This run uses the ASAP7 PDK with modified .lib files. The gates' delay, capacitance and power values were changed, so the results differ from those of the original ASAP7. The other PDK files (.lef, .gds, wire RC) are unchanged.

<file path="src/rtl/bitwise_result_fifo_if.sv">
`default_nettype none
// ============================================================================
// Module   : bitwise_result_fifo_if
// Brief    : Result bus, push/pop handshakes and status readout for the
//            bitwise result FIFO.
// Revision : 1.0 - initial release
// ============================================================================
interface bitwise_result_fifo_if #(
    parameter int WIDTH = 4,
    parameter int DEPTH = 4
);
    localparam int c_CNT_W = $clog2(DEPTH + 1);

    logic [WIDTH-1:0]   d0;
    logic [WIDTH-1:0]   d1;
    logic [WIDTH-1:0]   d2;
    logic [WIDTH-1:0]   d3;
    logic [WIDTH-1:0]   d4;
    logic               in_valid;
    logic [2:0]         in_op;
    logic               in_ready;
    logic               out_valid;
    logic [WIDTH-1:0]   out_data;
    logic [2:0]         out_op;
    logic               out_ready;
    logic [c_CNT_W-1:0] count;
    logic [WIDTH-1:0]   checksum;
    logic               err_op;

    // Upstream/downstream environment side.
    modport master (
        output d0, d1, d2, d3, d4, in_valid, in_op, out_ready,
        input  in_ready, out_valid, out_data, out_op, count, checksum, err_op
    );

    // FIFO side.
    modport slave (
        input  d0, d1, d2, d3, d4, in_valid, in_op, out_ready,
        output in_ready, out_valid, out_data, out_op, count, checksum, err_op
    );
endinterface
`default_nettype wire

</file>
<file path="src/rtl/bitwise_result_fifo.sv">
`default_nettype none
// ============================================================================
// Module   : bitwise_result_fifo
// Brief    : Selects one bitwise result per accepted transfer and queues it
//            with its opcode in a first-word-fall-through FIFO. DEPTH must be
//            a power of two, >= 2.
// Revision : 1.0 - initial release
// ============================================================================
module bitwise_result_fifo #(
    parameter int WIDTH = 4,
    parameter int DEPTH = 4
) (
    input  wire logic            clk,
    input  wire logic            rst_n,
    bitwise_result_fifo_if.slave bus
);
    localparam int c_PTR_W = $clog2(DEPTH);
    localparam int c_CNT_W = $clog2(DEPTH + 1);
    localparam int c_ENT_W = WIDTH + 3;

    localparam logic [c_PTR_W-1:0] c_PTR_ONE  = c_PTR_W'(1);
    localparam logic [c_CNT_W-1:0] c_CNT_ONE  = c_CNT_W'(1);
    localparam logic [c_CNT_W-1:0] c_CNT_FULL = c_CNT_W'(DEPTH);
    localparam logic [2:0]         c_OP_MAX   = 3'd4;

    logic [c_ENT_W-1:0] r_mem [DEPTH];
    logic [c_PTR_W-1:0] r_wr_ptr;
    logic [c_PTR_W-1:0] r_rd_ptr;
    logic [c_CNT_W-1:0] r_count;
    logic [WIDTH-1:0]   r_checksum;
    logic               r_err_op;

    logic               w_full;
    logic               w_empty;
    logic               w_accept;
    logic               w_illegal;
    logic               w_push;
    logic               w_pop;
    logic [WIDTH-1:0]   w_sel;
    logic [c_ENT_W-1:0] w_head;

    // Handshake readiness depends on occupancy only, never on in_valid/out_ready.
    assign w_full    = (r_count == c_CNT_FULL);
    assign w_empty   = (r_count == '0);
    assign w_accept  = bus.in_valid && !w_full;
    assign w_illegal = (bus.in_op > c_OP_MAX);
    assign w_push    = w_accept && !w_illegal;
    assign w_pop     = bus.out_ready && !w_empty;

    always_comb begin
        w_sel = bus.d0;
        case (bus.in_op)
            3'd1:    w_sel = bus.d1;
            3'd2:    w_sel = bus.d2;
            3'd3:    w_sel = bus.d3;
            3'd4:    w_sel = bus.d4;
            default: w_sel = bus.d0;
        endcase
    end

    // Storage is cleared too so the head reads as zero out of reset.
    always_ff @(posedge clk or negedge rst_n) begin
        if (!rst_n) begin
            for (int i = 0; i < DEPTH; i++) begin
                r_mem[i] <= '0;
            end
        end else if (w_push) begin
            r_mem[r_wr_ptr] <= {bus.in_op, w_sel};
        end
    end

    always_ff @(posedge clk or negedge rst_n) begin
        if (!rst_n) begin
            r_wr_ptr   <= '0;
            r_rd_ptr   <= '0;
            r_count    <= '0;
            r_checksum <= '0;
            r_err_op   <= 1'b0;
        end else begin
            if (w_push) begin
                r_wr_ptr <= r_wr_ptr + c_PTR_ONE;
            end
            if (w_pop) begin
                r_rd_ptr   <= r_rd_ptr + c_PTR_ONE;
                r_checksum <= r_checksum ^ w_head[WIDTH-1:0];
            end
            if (w_accept && w_illegal) begin
                r_err_op <= 1'b1;
            end
            case ({w_push, w_pop})
                2'b10:   r_count <= r_count + c_CNT_ONE;
                2'b01:   r_count <= r_count - c_CNT_ONE;
                default: r_count <= r_count;
            endcase
        end
    end

    assign w_head        = r_mem[r_rd_ptr];
    assign bus.in_ready  = !w_full;
    assign bus.out_valid = !w_empty;
    assign bus.out_data  = w_head[WIDTH-1:0];
    assign bus.out_op    = w_head[c_ENT_W-1:WIDTH];
    assign bus.count     = r_count;
    assign bus.checksum  = r_checksum;
    assign bus.err_op    = r_err_op;

endmodule
`default_nettype wire
</file>
<file path="src/flat_wrapper.sv">
// flat-port wrapper written by rule: the top's interface ports become plain ports
module bitwise_result_fifo_flat 
#(
    parameter int WIDTH = 4,
    parameter int DEPTH = 4
)
  (clk, rst_n, bus_d0, bus_d1, bus_d2, bus_d3, bus_d4, bus_in_valid, bus_in_op, bus_out_ready, bus_in_ready, bus_out_valid, bus_out_data, bus_out_op, bus_count, bus_checksum, bus_err_op);
  bitwise_result_fifo_if #(.WIDTH(WIDTH), .DEPTH(DEPTH)) bus_i ();
  input  wire logic clk;
  input  wire logic rst_n;
  input wire logic [$bits(bus_i.d0)-1:0] bus_d0;
  input wire logic [$bits(bus_i.d1)-1:0] bus_d1;
  input wire logic [$bits(bus_i.d2)-1:0] bus_d2;
  input wire logic [$bits(bus_i.d3)-1:0] bus_d3;
  input wire logic [$bits(bus_i.d4)-1:0] bus_d4;
  input wire logic [$bits(bus_i.in_valid)-1:0] bus_in_valid;
  input wire logic [$bits(bus_i.in_op)-1:0] bus_in_op;
  input wire logic [$bits(bus_i.out_ready)-1:0] bus_out_ready;
  output wire logic [$bits(bus_i.in_ready)-1:0] bus_in_ready;
  output wire logic [$bits(bus_i.out_valid)-1:0] bus_out_valid;
  output wire logic [$bits(bus_i.out_data)-1:0] bus_out_data;
  output wire logic [$bits(bus_i.out_op)-1:0] bus_out_op;
  output wire logic [$bits(bus_i.count)-1:0] bus_count;
  output wire logic [$bits(bus_i.checksum)-1:0] bus_checksum;
  output wire logic [$bits(bus_i.err_op)-1:0] bus_err_op;
  assign bus_i.d0 = bus_d0;
  assign bus_i.d1 = bus_d1;
  assign bus_i.d2 = bus_d2;
  assign bus_i.d3 = bus_d3;
  assign bus_i.d4 = bus_d4;
  assign bus_i.in_valid = bus_in_valid;
  assign bus_i.in_op = bus_in_op;
  assign bus_i.out_ready = bus_out_ready;
  assign bus_in_ready = bus_i.in_ready;
  assign bus_out_valid = bus_i.out_valid;
  assign bus_out_data = bus_i.out_data;
  assign bus_out_op = bus_i.out_op;
  assign bus_count = bus_i.count;
  assign bus_checksum = bus_i.checksum;
  assign bus_err_op = bus_i.err_op;
  bitwise_result_fifo #(.WIDTH(WIDTH), .DEPTH(DEPTH)) u_core (.clk(clk), .rst_n(rst_n), .bus(bus_i));
endmodule
</file>
<file path="config.mk">
export PLATFORM = asap7
export DESIGN_NAME = bitwise_result_fifo_flat
export DESIGN_NICKNAME = d
export VERILOG_FILES = /design/src/rtl/bitwise_result_fifo_if.sv /design/src/rtl/bitwise_result_fifo.sv /design/src/flat_wrapper.sv
export SDC_FILE = /design/constraint.sdc
export NUM_CORES = 1
export LEC_CHECK = 0
export BUFFER_PORTS_ARGS = -buffer_cell BUFx4_ASAP7_75t_R
export CAP_MARGIN = 20
export CORE_MARGIN = 1.5
export CORE_UTILIZATION = 35
export CORNER = WC
export CTS_CLUSTER_SIZE = 28
export DETAILED_ROUTE_END_ITERATION = 10
export PLACE_DENSITY_LB_ADDON = 0.05
export RECOVER_POWER = 25
export SLEW_MARGIN = 5
export SYNTH_ARGS = -nofsm -noshare
export SYNTH_HDL_FRONTEND = slang
export SYNTH_SLANG_ARGS = --single-unit
export WC_NLDM_LIB_FILES = /design/modified/asap7sc7p5t_AO_RVT_SS_nldm_211120.lib /design/modified/asap7sc7p5t_INVBUF_RVT_SS_nldm_220122.lib /design/modified/asap7sc7p5t_OA_RVT_SS_nldm_211120.lib /design/modified/asap7sc7p5t_SIMPLE_RVT_SS_nldm_211120.lib /design/modified/asap7sc7p5t_SEQ_RVT_SS_nldm_220123.lib
</file>
<file path="constraint.sdc">
# times in ps, capacitances in fF
create_clock -name clk -period 480 [get_ports clk]
set_input_delay 48 -clock clk [delete_from_list [all_inputs] [get_ports clk]]
set_output_delay 48 -clock clk [all_outputs]
set_load 5 [all_outputs]
</file>
<file path="asap7_excerpts/config.mk">
# Some lines of asap7/config.mk
# The design's config.mk overrides what is set with ?=.
export DONT_USE_CELLS          = *x1p*_ASAP7* *xp*_ASAP7*
export DONT_USE_CELLS          += SDF* ICG*
export PLACE_DENSITY ?= 0.60
export MIN_ROUTING_LAYER       ?= M2
export MIN_CLK_ROUTING_LAYER   ?= M4
export MAX_ROUTING_LAYER       ?= M7
</file>
<file path="asap7_excerpts/tech.lef">
# Some lines of asap7/lef/asap7_tech_1x_201209.lef
LAYER M2
  TYPE ROUTING ;
  DIRECTION HORIZONTAL ;
  WIDTH 0.018 ;
  PITCH 0.045 0.036 ;
END M2
LAYER M3
  TYPE ROUTING ;
  DIRECTION VERTICAL ;
  PITCH 0.036 ;
  WIDTH 0.018 ;
END M3
LAYER M4
  TYPE ROUTING ;
  DIRECTION HORIZONTAL ;
  PITCH 0.048 ;
  WIDTH 0.024 ;
END M4
LAYER M5
  TYPE ROUTING ;
  DIRECTION VERTICAL ;
  PITCH 0.048 ;
  WIDTH 0.024 ;
END M5
LAYER M6
  TYPE ROUTING ;
  DIRECTION HORIZONTAL ;
  PITCH 0.064 ;
  WIDTH 0.032 ;
END M6
LAYER M7
  TYPE ROUTING ;
  DIRECTION VERTICAL ;
  PITCH 0.064 ;
  WIDTH 0.032 ;
  TYPE ROUTING ;
  DIRECTION VERTICAL ;
END M7
# Some lines of asap7/lef/asap7sc7p5t_28_R_1x_220121a.lef
SITE asap7sc7p5t
  CLASS CORE ;
  SIZE 0.054 BY 0.270 ;
END asap7sc7p5t
</file>
<file path="asap7_excerpts/setRC.tcl">
# Some lines of asap7/setRC.tcl
# kohm/um and fF/um, for estimates until the routed wires are extracted.
set_layer_rc -layer M2 -resistance 4.62311E-02 -capacitance 1.84542E-01
set_layer_rc -layer M3 -resistance 3.63251E-02 -capacitance 1.53955E-01
set_layer_rc -layer M4 -resistance 2.03083E-02 -capacitance 1.89434E-01
set_layer_rc -layer M5 -resistance 1.93005E-02 -capacitance 1.71593E-01
set_layer_rc -layer M6 -resistance 1.18619E-02 -capacitance 1.76146E-01
set_layer_rc -layer M7 -resistance 1.25311E-02 -capacitance 1.47030E-01
set_wire_rc -signal -resistance 3.23151E-02 -capacitance 1.73323E-01
set_wire_rc -clock -resistance 5.13971E-02 -capacitance 1.44549E-01
</file>
<file path="asap7_excerpts/modified/cells.lib">
/* modified .lib: these are not the original PDK's values */
/* An excerpt, not the whole library; the values are the modified ones that the flow read. It holds,
   for a selection of cell families, the type with the most instances after synthesis of run 1. Some
   cells of the worst setup path after synthesis of run 1 are included. Delay tables are given for
   some arcs of that path, cut to the rows and columns near its slews and loads. Of an arc's
   conditions, only those that set its delay on the path are kept. The other tables are samples, cut
   to their first index points. Units and nominal conditions, the same in each file, are given once.
   Everything else is left out. */
/* /design/modified/asap7sc7p5t_AO_RVT_SS_nldm_211120.lib (modified) */
library (asap7sc7p5t_AO_RVT_SS_nldm_211120) {
  delay_model : table_lookup;
  capacitive_load_unit (1,ff);
  leakage_power_unit : "1pW";
  time_unit : "1ps";
  voltage_unit : "1V";
  input_threshold_pct_fall : 50;
  input_threshold_pct_rise : 50;
  nom_voltage : 0.63;
  output_threshold_pct_fall : 50;
  output_threshold_pct_rise : 50;
  slew_lower_threshold_pct_fall : 10;
  slew_lower_threshold_pct_rise : 10;
  slew_upper_threshold_pct_fall : 90;
  slew_upper_threshold_pct_rise : 90;
  lu_table_template (delay_template_7x7_x1) {
    variable_1 : input_net_transition;
    variable_2 : total_output_net_capacitance;
  }
  power_lut_template (power_template_7x7_x1) {
    variable_1 : input_transition_time;
    variable_2 : total_output_net_capacitance;
  }
  cell (AO21x1_ASAP7_75t_R) {
    area : 0.08748;
    leakage_power () {
      value : 2441.22;
    }
    pin (Y) {
      direction : output;
      function : "(A1 * A2) + (B)";
      max_capacitance : 46.08;
      timing () {
        related_pin : "A1";
        timing_sense : positive_unate;
        timing_type : combinational;
        cell_rise (delay_template_7x7_x1) {
          index_1 ("5, 10");
          index_2 ("0.72, 1.44");
          values ( \
            "24.2851, 29.4528", \
            "25.5278, 30.6986" \
          );
        }
      }
      internal_power () {
        related_pin : "B";
        when : "(!A1 * !A2)";
        rise_power (power_template_7x7_x1) {
          index_1 ("5, 10");
          index_2 ("0.72, 1.44");
          values ( \
            "0.0875214, 0.0903926", \
            "0.0849862, 0.0879684" \
          );
        }
      }
    }
    pin (A1) {
      direction : input;
      capacitance : 0.499071;
      rise_capacitance : 0.499071;
      fall_capacitance : 0.491848;
    }
    pin (A2) {
      direction : input;
      capacitance : 0.512404;
      rise_capacitance : 0.512174;
      fall_capacitance : 0.512404;
    }
    pin (B) {
      direction : input;
      capacitance : 0.513267;
      rise_capacitance : 0.509581;
      fall_capacitance : 0.513267;
    }
  }
}
/* /design/modified/asap7sc7p5t_INVBUF_RVT_SS_nldm_220122.lib (modified) */
library (asap7sc7p5t_INVBUF_RVT_SS_nldm_211120) {
  lu_table_template (delay_template_7x7_x1) {
    variable_1 : input_net_transition;
    variable_2 : total_output_net_capacitance;
  }
  cell (BUFx2_ASAP7_75t_R) {
    area : 0.0729;
    leakage_power () {
      value : 3092.88;
    }
    pin (Y) {
      direction : output;
      function : "A";
      max_capacitance : 92.16;
    }
    pin (A) {
      direction : input;
      capacitance : 0.5065;
      rise_capacitance : 0.5065;
      fall_capacitance : 0.506375;
    }
  }
  cell (BUFx6f_ASAP7_75t_R) {
    area : 0.1458;
    pin (Y) {
      direction : output;
      function : "A";
      max_capacitance : 184.32;
      timing () {
        related_pin : "A";
        timing_sense : positive_unate;
        timing_type : combinational;
        cell_fall (delay_template_7x7_x1) {
          index_1 ("5, 10, 20, 40");
          index_2 ("2.88, 5.76, 11.52");
          values ( \
            "29.2934, 33.5207, 40.5617", \
            "31.6564, 35.8039, 42.7835", \
            "36.0102, 40.2406, 47.2976", \
            "44.611, 48.8703, 55.8903" \
          );
        }
      }
    }
    pin (A) {
      direction : input;
      capacitance : 1.11924;
      rise_capacitance : 1.11924;
      fall_capacitance : 1.11802;
    }
  }
  cell (INVx1_ASAP7_75t_R) {
    area : 0.04374;
    leakage_power () {
      value : 1081.95;
    }
    pin (Y) {
      direction : output;
      function : "!A";
      max_capacitance : 46.08;
      timing () {
        related_pin : "A";
        timing_sense : negative_unate;
        timing_type : combinational;
        cell_rise (delay_template_7x7_x1) {
          index_1 ("5, 10, 20");
          index_2 ("0.72, 1.44, 2.88");
          values ( \
            "9.43923, 13.8921, 22.6848", \
            "11.1202, 15.6038, 24.4065", \
            "14.4495, 19.0274, 27.8498" \
          );
        }
      }
    }
    pin (A) {
      direction : input;
      capacitance : 0.532465;
      rise_capacitance : 0.532465;
      fall_capacitance : 0.531863;
    }
  }
}
/* /design/modified/asap7sc7p5t_OA_RVT_SS_nldm_211120.lib (modified) */
library (asap7sc7p5t_OA_RVT_SS_nldm_211120) {
  lu_table_template (delay_template_7x7_x1) {
    variable_1 : input_net_transition;
    variable_2 : total_output_net_capacitance;
  }
  power_lut_template (power_template_7x7_x1) {
    variable_1 : input_transition_time;
    variable_2 : total_output_net_capacitance;
  }
  cell (OA211x2_ASAP7_75t_R) {
    area : 0.11664;
    leakage_power () {
      value : 2761.01;
    }
    pin (Y) {
      direction : output;
      function : "(A1 * B * C) + (A2 * B * C)";
      max_capacitance : 92.16;
      timing () {
        related_pin : "B";
        timing_sense : positive_unate;
        timing_type : combinational;
        when : "(A1 * A2 * C)";
        cell_fall (delay_template_7x7_x1) {
          index_1 ("20, 40");
          index_2 ("1.44, 2.88");
          values ( \
            "78.873, 87.3981", \
            "88.4964, 97.0157" \
          );
        }
      }
      internal_power () {
        related_pin : "C";
        when : "(!A1 * A2 * B)";
        rise_power (power_template_7x7_x1) {
          index_1 ("5, 10");
          index_2 ("1.44, 2.88, 5.76");
          values ( \
            "0.0894065, 0.0917495, 0.0950807", \
            "0.0889861, 0.0913359, 0.0946982" \
          );
        }
      }
    }
    pin (A1) {
      direction : input;
      capacitance : 0.420842;
      rise_capacitance : 0.41855;
      fall_capacitance : 0.420842;
    }
    pin (A2) {
      direction : input;
      capacitance : 0.447705;
      rise_capacitance : 0.447705;
      fall_capacitance : 0.447286;
    }
    pin (B) {
      direction : input;
      capacitance : 0.339396;
      rise_capacitance : 0.339396;
      fall_capacitance : 0.33474;
    }
    pin (C) {
      direction : input;
      capacitance : 0.348895;
      rise_capacitance : 0.348895;
      fall_capacitance : 0.34249;
    }
  }
  cell (OA21x2_ASAP7_75t_R) {
    area : 0.10206;
    pin (Y) {
      direction : output;
      function : "(A1 * B) + (A2 * B)";
      max_capacitance : 92.16;
      timing () {
        related_pin : "A2";
        timing_sense : positive_unate;
        timing_type : combinational;
        cell_fall (delay_template_7x7_x1) {
          index_1 ("10, 20");
          index_2 ("1.44, 2.88, 5.76");
          values ( \
            "51.3908, 58.6438, 70.5477", \
            "55.1387, 62.3986, 74.294" \
          );
        }
      }
    }
    pin (A1) {
      direction : input;
      capacitance : 0.477095;
      rise_capacitance : 0.472748;
      fall_capacitance : 0.477095;
    }
    pin (A2) {
      direction : input;
      capacitance : 0.504919;
      rise_capacitance : 0.504919;
      fall_capacitance : 0.504195;
    }
    pin (B) {
      direction : input;
      capacitance : 0.494395;
      rise_capacitance : 0.494395;
      fall_capacitance : 0.488759;
    }
  }
}
/* /design/modified/asap7sc7p5t_SIMPLE_RVT_SS_nldm_211120.lib (modified) */
library (asap7sc7p5t_SIMPLE_RVT_SS_nldm_211120) {
  lu_table_template (delay_template_7x7_x1) {
    variable_1 : input_net_transition;
    variable_2 : total_output_net_capacitance;
  }
  cell (AND2x2_ASAP7_75t_R) {
    area : 0.08748;
    leakage_power () {
      value : 2868.24;
    }
    pin (Y) {
      direction : output;
      function : "(A * B)";
      max_capacitance : 92.16;
      timing () {
        related_pin : "A";
        timing_sense : positive_unate;
        timing_type : combinational;
        cell_rise (delay_template_7x7_x1) {
          index_1 ("5, 10");
          index_2 ("1.44, 2.88, 5.76");
          values ( \
            "41.9308, 50.3384, 65.1466", \
            "44.0438, 52.4472, 67.2659" \
          );
        }
      }
    }
    pin (A) {
      direction : input;
      capacitance : 0.456446;
      rise_capacitance : 0.456446;
      fall_capacitance : 0.445897;
    }
    pin (B) {
      direction : input;
      capacitance : 0.500196;
      rise_capacitance : 0.499686;
      fall_capacitance : 0.500196;
    }
  }
  cell (NAND2x1_ASAP7_75t_R) {
    area : 0.08748;
    leakage_power () {
      value : 2019.4;
    }
    pin (Y) {
      direction : output;
      function : "(!A) + (!B)";
      max_capacitance : 46.08;
      timing () {
        related_pin : "A";
        timing_sense : negative_unate;
        timing_type : combinational;
        cell_rise (delay_template_7x7_x1) {
          index_1 ("5, 10, 20");
          index_2 ("0.72, 1.44, 2.88");
          values ( \
            "22.3424, 29.4268, 43.2973", \
            "24.7965, 31.9418, 45.8698", \
            "30.0769, 37.1788, 51.1072" \
          );
        }
      }
    }
    pin (A) {
      direction : input;
      capacitance : 0.82316;
      rise_capacitance : 0.82316;
      fall_capacitance : 0.794254;
    }
    pin (B) {
      direction : input;
      capacitance : 0.822755;
      rise_capacitance : 0.822673;
      fall_capacitance : 0.822755;
    }
  }
  cell (NOR2x1_ASAP7_75t_R) {
    area : 0.08748;
    leakage_power () {
      value : 2164.05;
    }
    pin (Y) {
      direction : output;
      function : "(!A * !B)";
      max_capacitance : 46.08;
      timing () {
        related_pin : "A";
        timing_sense : negative_unate;
        timing_type : combinational;
        cell_rise (delay_template_7x7_x1) {
          index_1 ("5, 10");
          index_2 ("0.72, 1.44");
          values ( \
            "13.5264, 18.037", \
            "15.1095, 19.6536" \
          );
        }
      }
    }
    pin (A) {
      direction : input;
      capacitance : 1.15645;
      rise_capacitance : 1.1231;
      fall_capacitance : 1.15645;
    }
    pin (B) {
      direction : input;
      capacitance : 1.17545;
      rise_capacitance : 1.17545;
      fall_capacitance : 1.17334;
    }
  }
  cell (OR3x1_ASAP7_75t_R) {
    area : 0.08748;
    pin (Y) {
      direction : output;
      function : "(A) + (B) + (C)";
      max_capacitance : 46.08;
      timing () {
        related_pin : "C";
        timing_sense : positive_unate;
        timing_type : combinational;
        cell_fall (delay_template_7x7_x1) {
          index_1 ("20, 40");
          index_2 ("0.72, 1.44");
          values ( \
            "73.6008, 82.3792", \
            "79.4388, 88.2067" \
          );
        }
      }
    }
    pin (A) {
      direction : input;
      capacitance : 0.664507;
      rise_capacitance : 0.664507;
      fall_capacitance : 0.663611;
    }
    pin (B) {
      direction : input;
      capacitance : 0.618193;
      rise_capacitance : 0.610214;
      fall_capacitance : 0.618193;
    }
    pin (C) {
      direction : input;
      capacitance : 0.618823;
      rise_capacitance : 0.608013;
      fall_capacitance : 0.618823;
    }
  }
  cell (OR4x1_ASAP7_75t_R) {
    area : 0.10206;
    leakage_power () {
      value : 1373.82;
    }
    pin (Y) {
      direction : output;
      function : "(A) + (B) + (C) + (D)";
      max_capacitance : 46.08;
      timing () {
        related_pin : "D";
        timing_sense : positive_unate;
        timing_type : combinational;
        cell_fall (delay_template_7x7_x1) {
          index_1 ("20, 40, 80");
          index_2 ("0.72, 1.44");
          values ( \
            "94.9309, 104.976", \
            "99.998, 110.055", \
            "108.715, 118.9" \
          );
        }
      }
    }
    pin (A) {
      direction : input;
      capacitance : 0.670325;
      rise_capacitance : 0.670325;
      fall_capacitance : 0.666916;
    }
    pin (B) {
      direction : input;
      capacitance : 0.616955;
      rise_capacitance : 0.609212;
      fall_capacitance : 0.616955;
    }
    pin (C) {
      direction : input;
      capacitance : 0.612082;
      rise_capacitance : 0.602516;
      fall_capacitance : 0.612082;
    }
    pin (D) {
      direction : input;
      capacitance : 0.635185;
      rise_capacitance : 0.623502;
      fall_capacitance : 0.635185;
    }
  }
  cell (TIEHIx1_ASAP7_75t_R) {
    area : 0.04374;
    leakage_power () {
      value : 2.17804;
    }
    pin (H) {
      direction : output;
      function : "1";
    }
  }
  cell (XNOR2x2_ASAP7_75t_R) {
    area : 0.16038;
    leakage_power () {
      value : 4723.14;
    }
    pin (Y) {
      direction : output;
      function : "(A * B) + (!A * !B)";
      max_capacitance : 92.16;
      timing () {
        related_pin : "A";
        timing_sense : positive_unate;
        timing_type : combinational;
        when : "B";
        cell_rise (delay_template_7x7_x1) {
          index_1 ("5, 10");
          index_2 ("1.44, 2.88, 5.76");
          values ( \
            "39.6379, 46.953, 59.5924", \
            "41.2829, 48.6006, 61.2412" \
          );
        }
      }
    }
    pin (A) {
      direction : input;
      capacitance : 0.983388;
      rise_capacitance : 0.982501;
      fall_capacitance : 0.983388;
    }
    pin (B) {
      direction : input;
      capacitance : 0.936082;
      rise_capacitance : 0.936082;
      fall_capacitance : 0.843276;
    }
  }
}
/* /design/modified/asap7sc7p5t_SEQ_RVT_SS_nldm_220123.lib (modified) */
library (asap7sc7p5t_SEQ_RVT_SS_nldm_220123) {
  lu_table_template (delay_template_7x7) {
    variable_1 : input_net_transition;
    variable_2 : total_output_net_capacitance;
  }
  power_lut_template (passive_power_template_7x1) {
    variable_1 : input_transition_time;
  }
  cell (DFFASRHQNx1_ASAP7_75t_R) {
    area : 0.37908;
    leakage_power () {
      value : 4244.65;
    }
    pin (QN) {
      direction : output;
      function : "IQN";
      max_capacitance : 46.08;
      timing () {
        related_pin : "CLK";
        timing_sense : non_unate;
        timing_type : rising_edge;
        cell_rise (delay_template_7x7) {
          index_1 ("5, 10, 20");
          index_2 ("0.72, 1.44");
          values ( \
            "67.87, 75.1877", \
            "69.5278, 76.8587", \
            "72.8743, 80.2122" \
          );
        }
      }
    }
    pin (CLK) {
      direction : input;
      capacitance : 0.572856;
      rise_capacitance : 0.572856;
      fall_capacitance : 0.572083;
      internal_power () {
        when : "(!D * !RESETN * !SETN * !QN)";
        rise_power (passive_power_template_7x1) {
          index_1 ("5, 10");
          values ( \
            "0.157078, 0.155915" \
          );
        }
      }
    }
    pin (D) {
      direction : input;
      capacitance : 0.696711;
      rise_capacitance : 0.696711;
      fall_capacitance : 0.688635;
    }
    pin (RESETN) {
      direction : input;
      capacitance : 0.929313;
      rise_capacitance : 0.929313;
      fall_capacitance : 0.925407;
    }
    pin (SETN) {
      direction : input;
      capacitance : 1.35486;
      rise_capacitance : 1.35486;
      fall_capacitance : 1.35419;
    }
    ff (IQN,IQNN) {
      clear : "!SETN";
      clocked_on : "CLK";
      next_state : "!D";
      preset : "!RESETN";
    }
  }
}
</file>
Results with the modified .lib:
Use of the excerpt's cells after synthesis of run 1
- cells by type (cell ; number ; area (µm²)):
    DFFASRHQNx1 ; 40 ; 15.163
    INVx1 ; 30 ; 1.312
    AO21x1 ; 26 ; 2.274
    OA211x2 ; 18 ; 2.100
    OA21x2 ; 14 ; 1.429
    NAND2x1 ; 14 ; 1.225
    BUFx2 ; 14 ; 1.021
    AND2x2 ; 11 ; 0.962
    OR4x1 ; 9 ; 0.919
    XNOR2x2 ; 8 ; 1.283
    NOR2x1 ; 7 ; 0.612
    OR3x1 ; 7 ; 0.612
    BUFx6f ; 3 ; 0.437
    TIEHIx1 ; 1 ; 0.044
    other types (8) ; 49 ; 7.596
    total ; 251 ; 36.989

Worst setup path after synthesis of run 1, arc by arc
Ideal clock, no wire load.
- path kind: in2reg
- input arrival: 48.0 ps
- arc by arc (cell ; pins ; edge in and out ; input transition (ps) ; fanout ; load capacitance (fF) ; arc delay (ps)):
    BUFx6f ; A -> Y ; fall -> fall ; 0.0 ; 8 ; 4.80 ; 29.8
    OA21x2 ; A2 -> Y ; fall -> fall ; 19.3 ; 5 ; 3.10 ; 63.0
    OR3x1 ; C -> Y ; fall -> fall ; 35.7 ; 2 ; 1.08 ; 82.6
    OR4x1 ; D -> Y ; fall -> fall ; 35.9 ; 1 ; 0.33 ; 93.6
    OA211x2 ; B -> Y ; fall -> fall ; 30.4 ; 1 ; 1.12 ; 82.0
    BUFx6f ; A -> Y ; fall -> fall ; 31.3 ; 1 ; 0.69 ; 37.6
- arrival time: 436.6 ps
- data required time: 469.8 ps
- slack: 33.1 ps

Results with the modified .lib:
==> results of run 1 <==
-- layer usage --
| layer | global-route usage [%] | up-vias |
|---|---|---|
| M7 | 0 | - |
| M6 | 0 | 0 |
| M5 | 1.413 | 0 |
| M4 | 1.797 | 15 |
| M3 | 10.24 | 99 |
| M2 | 13.85 | 1458 |
| M1 | - | 1007 |
-- power groups by stage --
stage	Combinational, W	Sequential [W]	Clock, W
after floorplan	0.000229	0.000126	0
after global placement	0.000284	0.000133	0
after detailed placement	0.000284	0.000134	0
after CTS	0.000296	0.000131	0.0000405
after global routing	0.000312	0.000134	0.0000429
final	0.000297	0.000131	0.0000395
-- sequential cells by signal, indices dropped and copies added, names as in the netlist --
register	count
u_core.r_mem	28
u_core.bus.checksum	4
u_core.bus.count	3
u_core.r_rd_ptr	2
u_core.r_wr_ptr	2
u_core.bus.err_op	1
-- worst max-delay path: cells and delay by family (launching register included) --
family / cells / cell delay, ps
AOI/OAI and AO/OA: 1 / 81
DFF: 1 / 94
buffers and inverters: 2 / 103
and+or+nand+nor: 2 / 94
-- worst min path at each step --
stage               cells after the start  slack (ps)                endpoint
floorplan                               0          23  u_core.bus.checksum[0]
global placement                        2          93       u_core.bus.err_op
detailed placement                      2          91       u_core.bus.err_op
CTS                                     2          18     u_core.bus.count[2]
global route                            3          14         u_core.r_mem[2]
finish                                  3          23         u_core.r_mem[8]
-- logic make-up after synthesis --
group / Yosys count / share of synthesized area (%)
AOI/OAI and AO/OA: 99 / 34.13
xor gates and xnor gates: 9 / 3.902
buffers and inverters: 47 / 7.489
DFF: 40 / 40.99
other: 1 / 0.1182
and+or+nand+nor: 55 / 13.36
-- cell usage after synthesis --
| cell type | n |
|---|---|
| AO21x1 | 26 |
| AO31x2 | 16 |
| AOI21x1 | 22 |
| XOR2x2 | 1 |
| XNOR2x2 | 8 |
| BUFx2 | 14 |
| AO211x2 | 1 |
| NAND2x1 | 14 |
| OAI21x1 | 1 |
| OR3x1 | 7 |
| AOI211x1 | 1 |
| INVx1 | 30 |
| NOR2x1 | 7 |
| DFFASRHQNx1 | 40 |
| OA21x2 | 14 |
| OR4x1 | 9 |
| BUFx6f | 3 |
| AND3x1 | 2 |
| OA211x2 | 18 |
| AND2x2 | 11 |
| OR2x2 | 5 |
| TIEHIx1 | 1 |
-- through the flow --
step | total power [W] | worst slack (ps) | cells | hold slack (ps) | cell area [um^2]
after CTS | 0.0004675 | -55.56 | 414 | 18.13 | 45.99
after global routing | 0.0004893 | -77.62 | 416 | 14.31 | 46.22
after floorplan | 0.0003551 | 33.12 | 290 | 22.58 | 38.70
final | 0.0004668 | -56.37 | 416 | 22.66 | 46.22
after detailed placement | 0.0004175 | 22.85 | 402 | 91.46 | 44.78
after global placement | 0.0004172 | 26.21 | 402 | 92.89 | 44.78
-- placed cells by master (no fill, tap or decap), types with 9 or more instances in the layout --
cell and n:
NAND2x1 13, TIEHIx1 40, BUFx4 37, INVx1 30
OA211x2 18, OA21x2 14, AOI21x1 22, AND2x2 10
AO21x1 26, DFFASRHQNx1 40, OR4x1 9, AO31x2 16
BUFx2 20
-- repair_timing --
| item | CTS | global route |
|---|---|---|
| setup buffers | 2 | 2 |
| hold buffers | 3 | 0 |
| setup endpoints to repair | 7 | 9 |
| hold endpoints to repair | 43 | 0 |
| cloned | 0 | 0 |
| gates resized for setup | 11 | 2 |
-- final cells by class --
class	instances	area share, %
tap	74	4.669
clock inverter	1	0.1577
tie	40	3.785
multi-input combinational	163	41.39
inverter	30	2.839
sequential	40	32.81
clock buffer	6	1.041
timing repair buffer	62	13.31
==> out/results.txt, run 1 <==
The detailed router put a total of 361 um of wire on M2. Wire segments on M3 add up to 359 um in the final route. The logs give 0 for the number of remaining DRC errors and 0 for the number of nets with antenna violations after routing. For this block, the via count after detailed routing is 2579. After clock tree synthesis, the clock-pin slew on the worst setup and hold paths is 84 ps. Largest fanout on the critical path: 29. The tools report the initial cell density of the core as 36.09%. The biggest area contributor in the post-synthesis netlist is DFFASRHQNx1.

The number of clock buffers added by TritonCTS is 5. The wire length on M4 came out at 52 um. TritonCTS built the clock tree. The synthesized design contains 40 register bits. The final count of negative-setup-slack endpoints was 7. In this run switching power makes up 45.59% of total power. The cell type of the slowest stage on the worst timing path is DFFASRHQNx1. Signal routing reaches up to M5. The logs give 11.86 ps for the worst clock skew and 36.99 um^2 for the netlist area before placement.

The H-tree generated during clock tree synthesis spans 2 levels. Setup repair after global routing could not meet its margin everywhere. The logs give -56.37 ps for the worst setup slack after layout and 40 for the clock sink count. Of the available clock period, the critical path in the final layout requires 111.7%. In the routed layout, each cell is associated on average with a via count of 6.200. Library cell used as clock root buffer: BUFx2. For the aggregate negative setup slack, the log shows -338.9 ps. The area used by multi-input combinational logic is 19.13 um^2, and the clock insertion delay at the later pin of the skew report is 108 ps. During placement, the flow inserted port buffers numbering 43.

In this run the static leakage power is 572.0 nW. In this run the deepest clock path goes through 2 buffers. The number of cells on the worst reg-to-reg path is 4. The internal portion of the total power is 0.0002534 W. The worst hold path begins at bus_d0[1]. The core region is 102.5 um^2. Global routing consumed, over all layers together, 5.566% of the routing resources.

Time the worst path needs with I/O delays and setup: 536.4 ps. The run gives 1864 MHz as the peak clock frequency supported by timing. The tools report the number of DRC markers in iteration 0 as 35. The tightest min-delay check is of the in2reg type. The required time of the critical path was 432 ps; the final weighted congestion in routability-driven placement was 0.5189.

In the post-synthesis netlist, the biggest area contributors are DFFASRHQNx1, AO31x2, AOI21x1, AO21x1, OA211x2. The flip-flop and latch area was 15.16 um^2; the clock power share was 8.5%. The class of the most critical setup path was reg2out.

The tools report the critical path startpoint category as a flip-flop. The data arrival time of the critical path is 488 ps, and the max-slew violation count is 41. The tools report the number of hold violations in the final report as 0. Walking the worst path, the cells encountered are BUFx10, NAND2x1, OA211x2, OR2x2, BUFx6f. In this run the core area contains 37 standard-cell rows. From synthesis to final layout, the design area changed by 24.95%.

Summed over all layers, the global routing overflow is 0. The number of fillers in the final layout was 544; the aggregate routed wire length was 789 um. Combinational fraction of design power: 63.5%.

The measured slew at the worst slew-check pin is 442.6 ps. The ratio of total power to cell area came out at 10100 nW/um^2. The tools report the origin of the critical flop-to-flop path as u_core.bus.count[0]. The headroom to the max-slew limit was -38.32%. Entering global routing, the biggest net connects 41 pins. The total inserted antenna cells was 0; the die height was 13.28 um. The total of max-cap violations came out at 0.

The first global-routing pass estimated 1267 um of wire. For this run, the share of the core covered by cells in the final layout is 45.09%. The tools report the final HPWL from detailed placement as 591.8 um.

The total number of nets in the final design was 369; the sequential-to-total area share from yosys stat was 40.99%. Dividing the detail-routed wire length by the instance count gives 1.897 um. The share of post-route cells with drive strength above 1 works out to 42.11%. The tools report the critical path endpoint as bus_out_data[0]. The checks that failed: slew limit, setup timing.

The tools report the net switching component of the power as 0.0002128 W. For the number of warnings printed during yosys synthesis, the log shows 1. The endpoint identified for the worst register-to-register timing path is u_core.r_wr_ptr[0].

The area share of the largest cell type after synthesis is 40.99%, and the largest voltage drop on the vdd net is 0.003495 V. The die outline area came out at 176.4 um^2. In this run, flip-flops and latches consume 28.0% of the power. A synthesized cell averages 0.1474 um^2. For flop-to-flop paths, the worst setup slack is 26 ps. The run gives 251 as the post-synthesis cell count. Counting distinct cell types in the post-synthesis netlist gives 22. The critical path starts at u_core.r_rd_ptr[1].

The horizontal die dimension is 13.28 um, and the first-pass iteration count of the detailed router is 2. The delay of the slowest cell on the worst path works out to 94 ps. For this design the top-level I/O count stands at 44.

The flow ran to the end, but the final reports show violations. The number of global-route vias before repair was 2400. STA classifies the critical path endpoint as a primary output.
No activity file was read; power rests on OpenSTA's default activity.
==> inputs of run 2 (changes only) <==
- CORE_UTILIZATION: 35 -> 58
Results with the modified .lib:
==> run 2 against run 1 <==
The run still ends with slew limit, setup timing unresolved. Core utilization up 29 points. Critical path depth unchanged. Cell area down 0.82%. Worst hold slack better by 4.0 ps. Sequential power about the same. Sequential share of layout area up 0.27 points. Wire length down 6.7%. Fmax down 2.2%. Sequential cell count unchanged. Clock power down 2%. Largest cell class unchanged. Largest power group unchanged.
==> out/results.txt, run 2 (synthesized netlist as in run 1, its figures left out) <==
The run finished, with violations left. The final reports fail on slew limit, setup timing. The run gives 2492 as the number of global-route vias before repair. In this run the core area contains 29 standard-cell rows.

The tool flagged a number of max-cap violations equal to 0. Number of buffers inserted by port buffering: 43. For the worst-skew pair, the clock arrives at the later sink with an insertion delay of 108 ps. The aggregate routed wire length is 736 um. The flip-flop count of the largest register, all copies and words added came out at 28.

The number of nets with antenna violations after routing was 0. The library cells used most frequently in the layout, excluding fill and tap cells, are DFFASRHQNx1, TIEHIx1, BUFx4. The tools report the critical path startpoint category as a flip-flop. Registers take 15.16 um^2. The depth of the worst register-to-register path is 5, and the clock sink count is 40. For this design the static power due to leakage is 575.8 nW. Fill cells in the final layout number 325. The core area is 62.15 um^2, and the net switching component of the power is 0.0002144 W. The average vias per placed instance is 6.624. In this run the worst path has a maximum fanout of 8. The critical path is of the reg2out type. The net count of the finished layout is 368.

The total internal power was 0.0002551 W; the first-pass iteration count of the detailed router was 3. Data arrival time of the critical path: 501 ps. Excluding fillers, the count of instances in the completed layout stands at 399. For this design the ratio of total power to cell area is 10250 nW/um^2.

Sequential cells account for 28.1% of the total power. The first global-routing pass estimated 1200 um of wire. The die covers 120.7 um^2. Net switching is 45.60% of the power. TritonCTS built the clock tree. The measured slew at the worst slew-check pin is 418.3 ps. In this run, the combinational gates consume 63.7% of the power. Dividing the final minimum period by the clock period gives 114.3%.

0 antenna diodes ended up in the layout. Summed over all nets, wire length on M4 after detailed routing comes to 78 um. The number of placed I/O pins is 44, and the clock power share is 8.2%. The run gives 45.84 um^2 as the final cell area excluding filler cells.

The initial cell density of the core is 59.51%. After detailed routing, the wire length on M2 is 276 um. For this block, the initial DRC count from the detailed router was 79.

In this run the tightest slew margin relative to its limit is -30.73%. The smallest clock period supported by the final layout is computed as 548.7 ps. The tools report the pin count of the biggest net entering global routing as 41. The hold path depth was 3.

The horizontal die dimension was 10.99 um; the largest voltage drop on the vdd net was 0.002794 V. After detailed routing, the M3 layer carries 368 um of wire. The capturing element type of the critical path was a primary output. The worst setup slack after layout is -68.65 ps.

Register containing the most flip-flops in the final layout: u_core.r_mem. Register clock-pin slew on the reported worst setup and hold paths: 84 ps. Detailed placement ended at an HPWL of 556.9 um. For this run, design rule violations remaining after detail routing come to 0. The clock passes through at most 2 buffers. The share of post-route cells with drive strength above 1 came out at 42.23%. The number of H-tree levels was 2. From bottom edge to top edge, the die measures 10.99 um. Setup violations remaining at the end of the flow were counted as 7. From synthesis to final layout, the design area changed by 23.93%. In this run the cell area measured after placement is 44.25 um^2. After detailed placement, the design holds a cell count of 385.

Between clock sinks in the finished design, the worst skew comes to 13.98 ps. The tools report the sum of overflow across all layers after global routing as 0. The average wire length per cell after detail routing is 1.845 um, and the peak clock frequency supported by timing is 1823 MHz. The library cell used as clock root buffer is BUFx2. Setup repair after global routing could not meet its margin everywhere.

For the max-slew violation count, the log shows 41. Type of the tightest min-delay check: in2reg. The required time of the critical path came out at 432 ps. Summing over every cut layer, the via total after detailed routing is 2643.

The total CTS buffers came out at 5. The final weighted congestion in routability-driven placement is 0.5578, and the number of hold violations in the final report is 0. The post-placement setup slack was 44.54 ps. Across every metal layer, demand over resource in global routing totals 7.614%. In the final layout, the multi-input gates occupy 19.13 um^2.
-- run 2: cell types whose count changed in the layout (fill, tap and decap cells not counted), sizes merged --
cell,delta
BUF,-1
-- run 2: power groups by stage --
stage	clock (W)	combinational, W	sequential (W)
finish	0.0000386	0.000299	0.000132
global route	0.0000416	0.000312	0.000135
CTS	0.0000387	0.000299	0.000132
detailed placement	0	0.000281	0.000133
global placement	0	0.000279	0.000132
floorplan	0	0.000229	0.000126
-- run 2: layout make-up --
type / count / area share, %
Clock buffer: 6 / 1.050
Tie cell: 40 / 3.817
Multi-Input combinational cell: 163 / 41.73
Sequential cell: 40 / 33.08
Inverter: 30 / 2.863
Timing Repair Buffer: 61 / 13.61
Tap cell: 58 / 3.690
Clock inverter: 1 / 0.1590
-- run 2: what timing repair did --
action	4_1_cts	5_1_grt
endpoints found under the hold margin	40	0
gates resized for setup	15	0
hold buffers	1	0
pin swaps	8	3
endpoints found under the setup margin	7	8
setup buffers	3	1
cloned	2	0
-- run 2: metrics by stage --
step	utilization [%]	power [W]	TNS [ps]	hold slack (ps)
2_1_floorplan	-	0.0003551	0	22.58
3_3_place_gp	71.19	0.0004112	0	94.10
3_5_place_dp	71.19	0.0004144	0	94.51
4_1_cts	73.68	0.0004703	-443.5	20.59
5_1_grt	73.75	0.0004891	-564.8	18.72
6_report	73.75	0.0004701	-451.2	26.64
-- run 2: critical path, cell delays in order (launching register included) --
cell	delay, ps
DFFASRHQNx1	126
BUFx12f	58
NAND2x1	21
OA211x2	80
OR2x2	66
BUFx6f	42
-- run 2: metal layers --
layer	track usage [%]	part of all wire, %	up-vias
M7	0	0	-
M6	0	0	0
M5	1.494	1.8	0
M4	2.562	11	16
M3	15.68	50	156
M2	17.19	38	1466
M1	-	-	1005
-- run 2: path summary, 6_finish.rpt --
| check | startpoint | end | slack [ps] |
|---|---|---|---|
| worst max-delay path | u_core.r_rd_ptr[1] | bus_out_data[2] | -69 |
| worst min-delay path | bus_in_valid | u_core.bus.err_op | 27 |
| worst max register to register | u_core.bus.count[1] | u_core.r_mem[15] | 28 |
| worst min register to register | u_core.r_mem[7] | u_core.r_mem[7] | 92 |
| max in group asynchronous | rst_n | u_core.r_rd_ptr[1] | 325 |
| min in group asynchronous | rst_n | u_core.r_mem[13] | 68 |
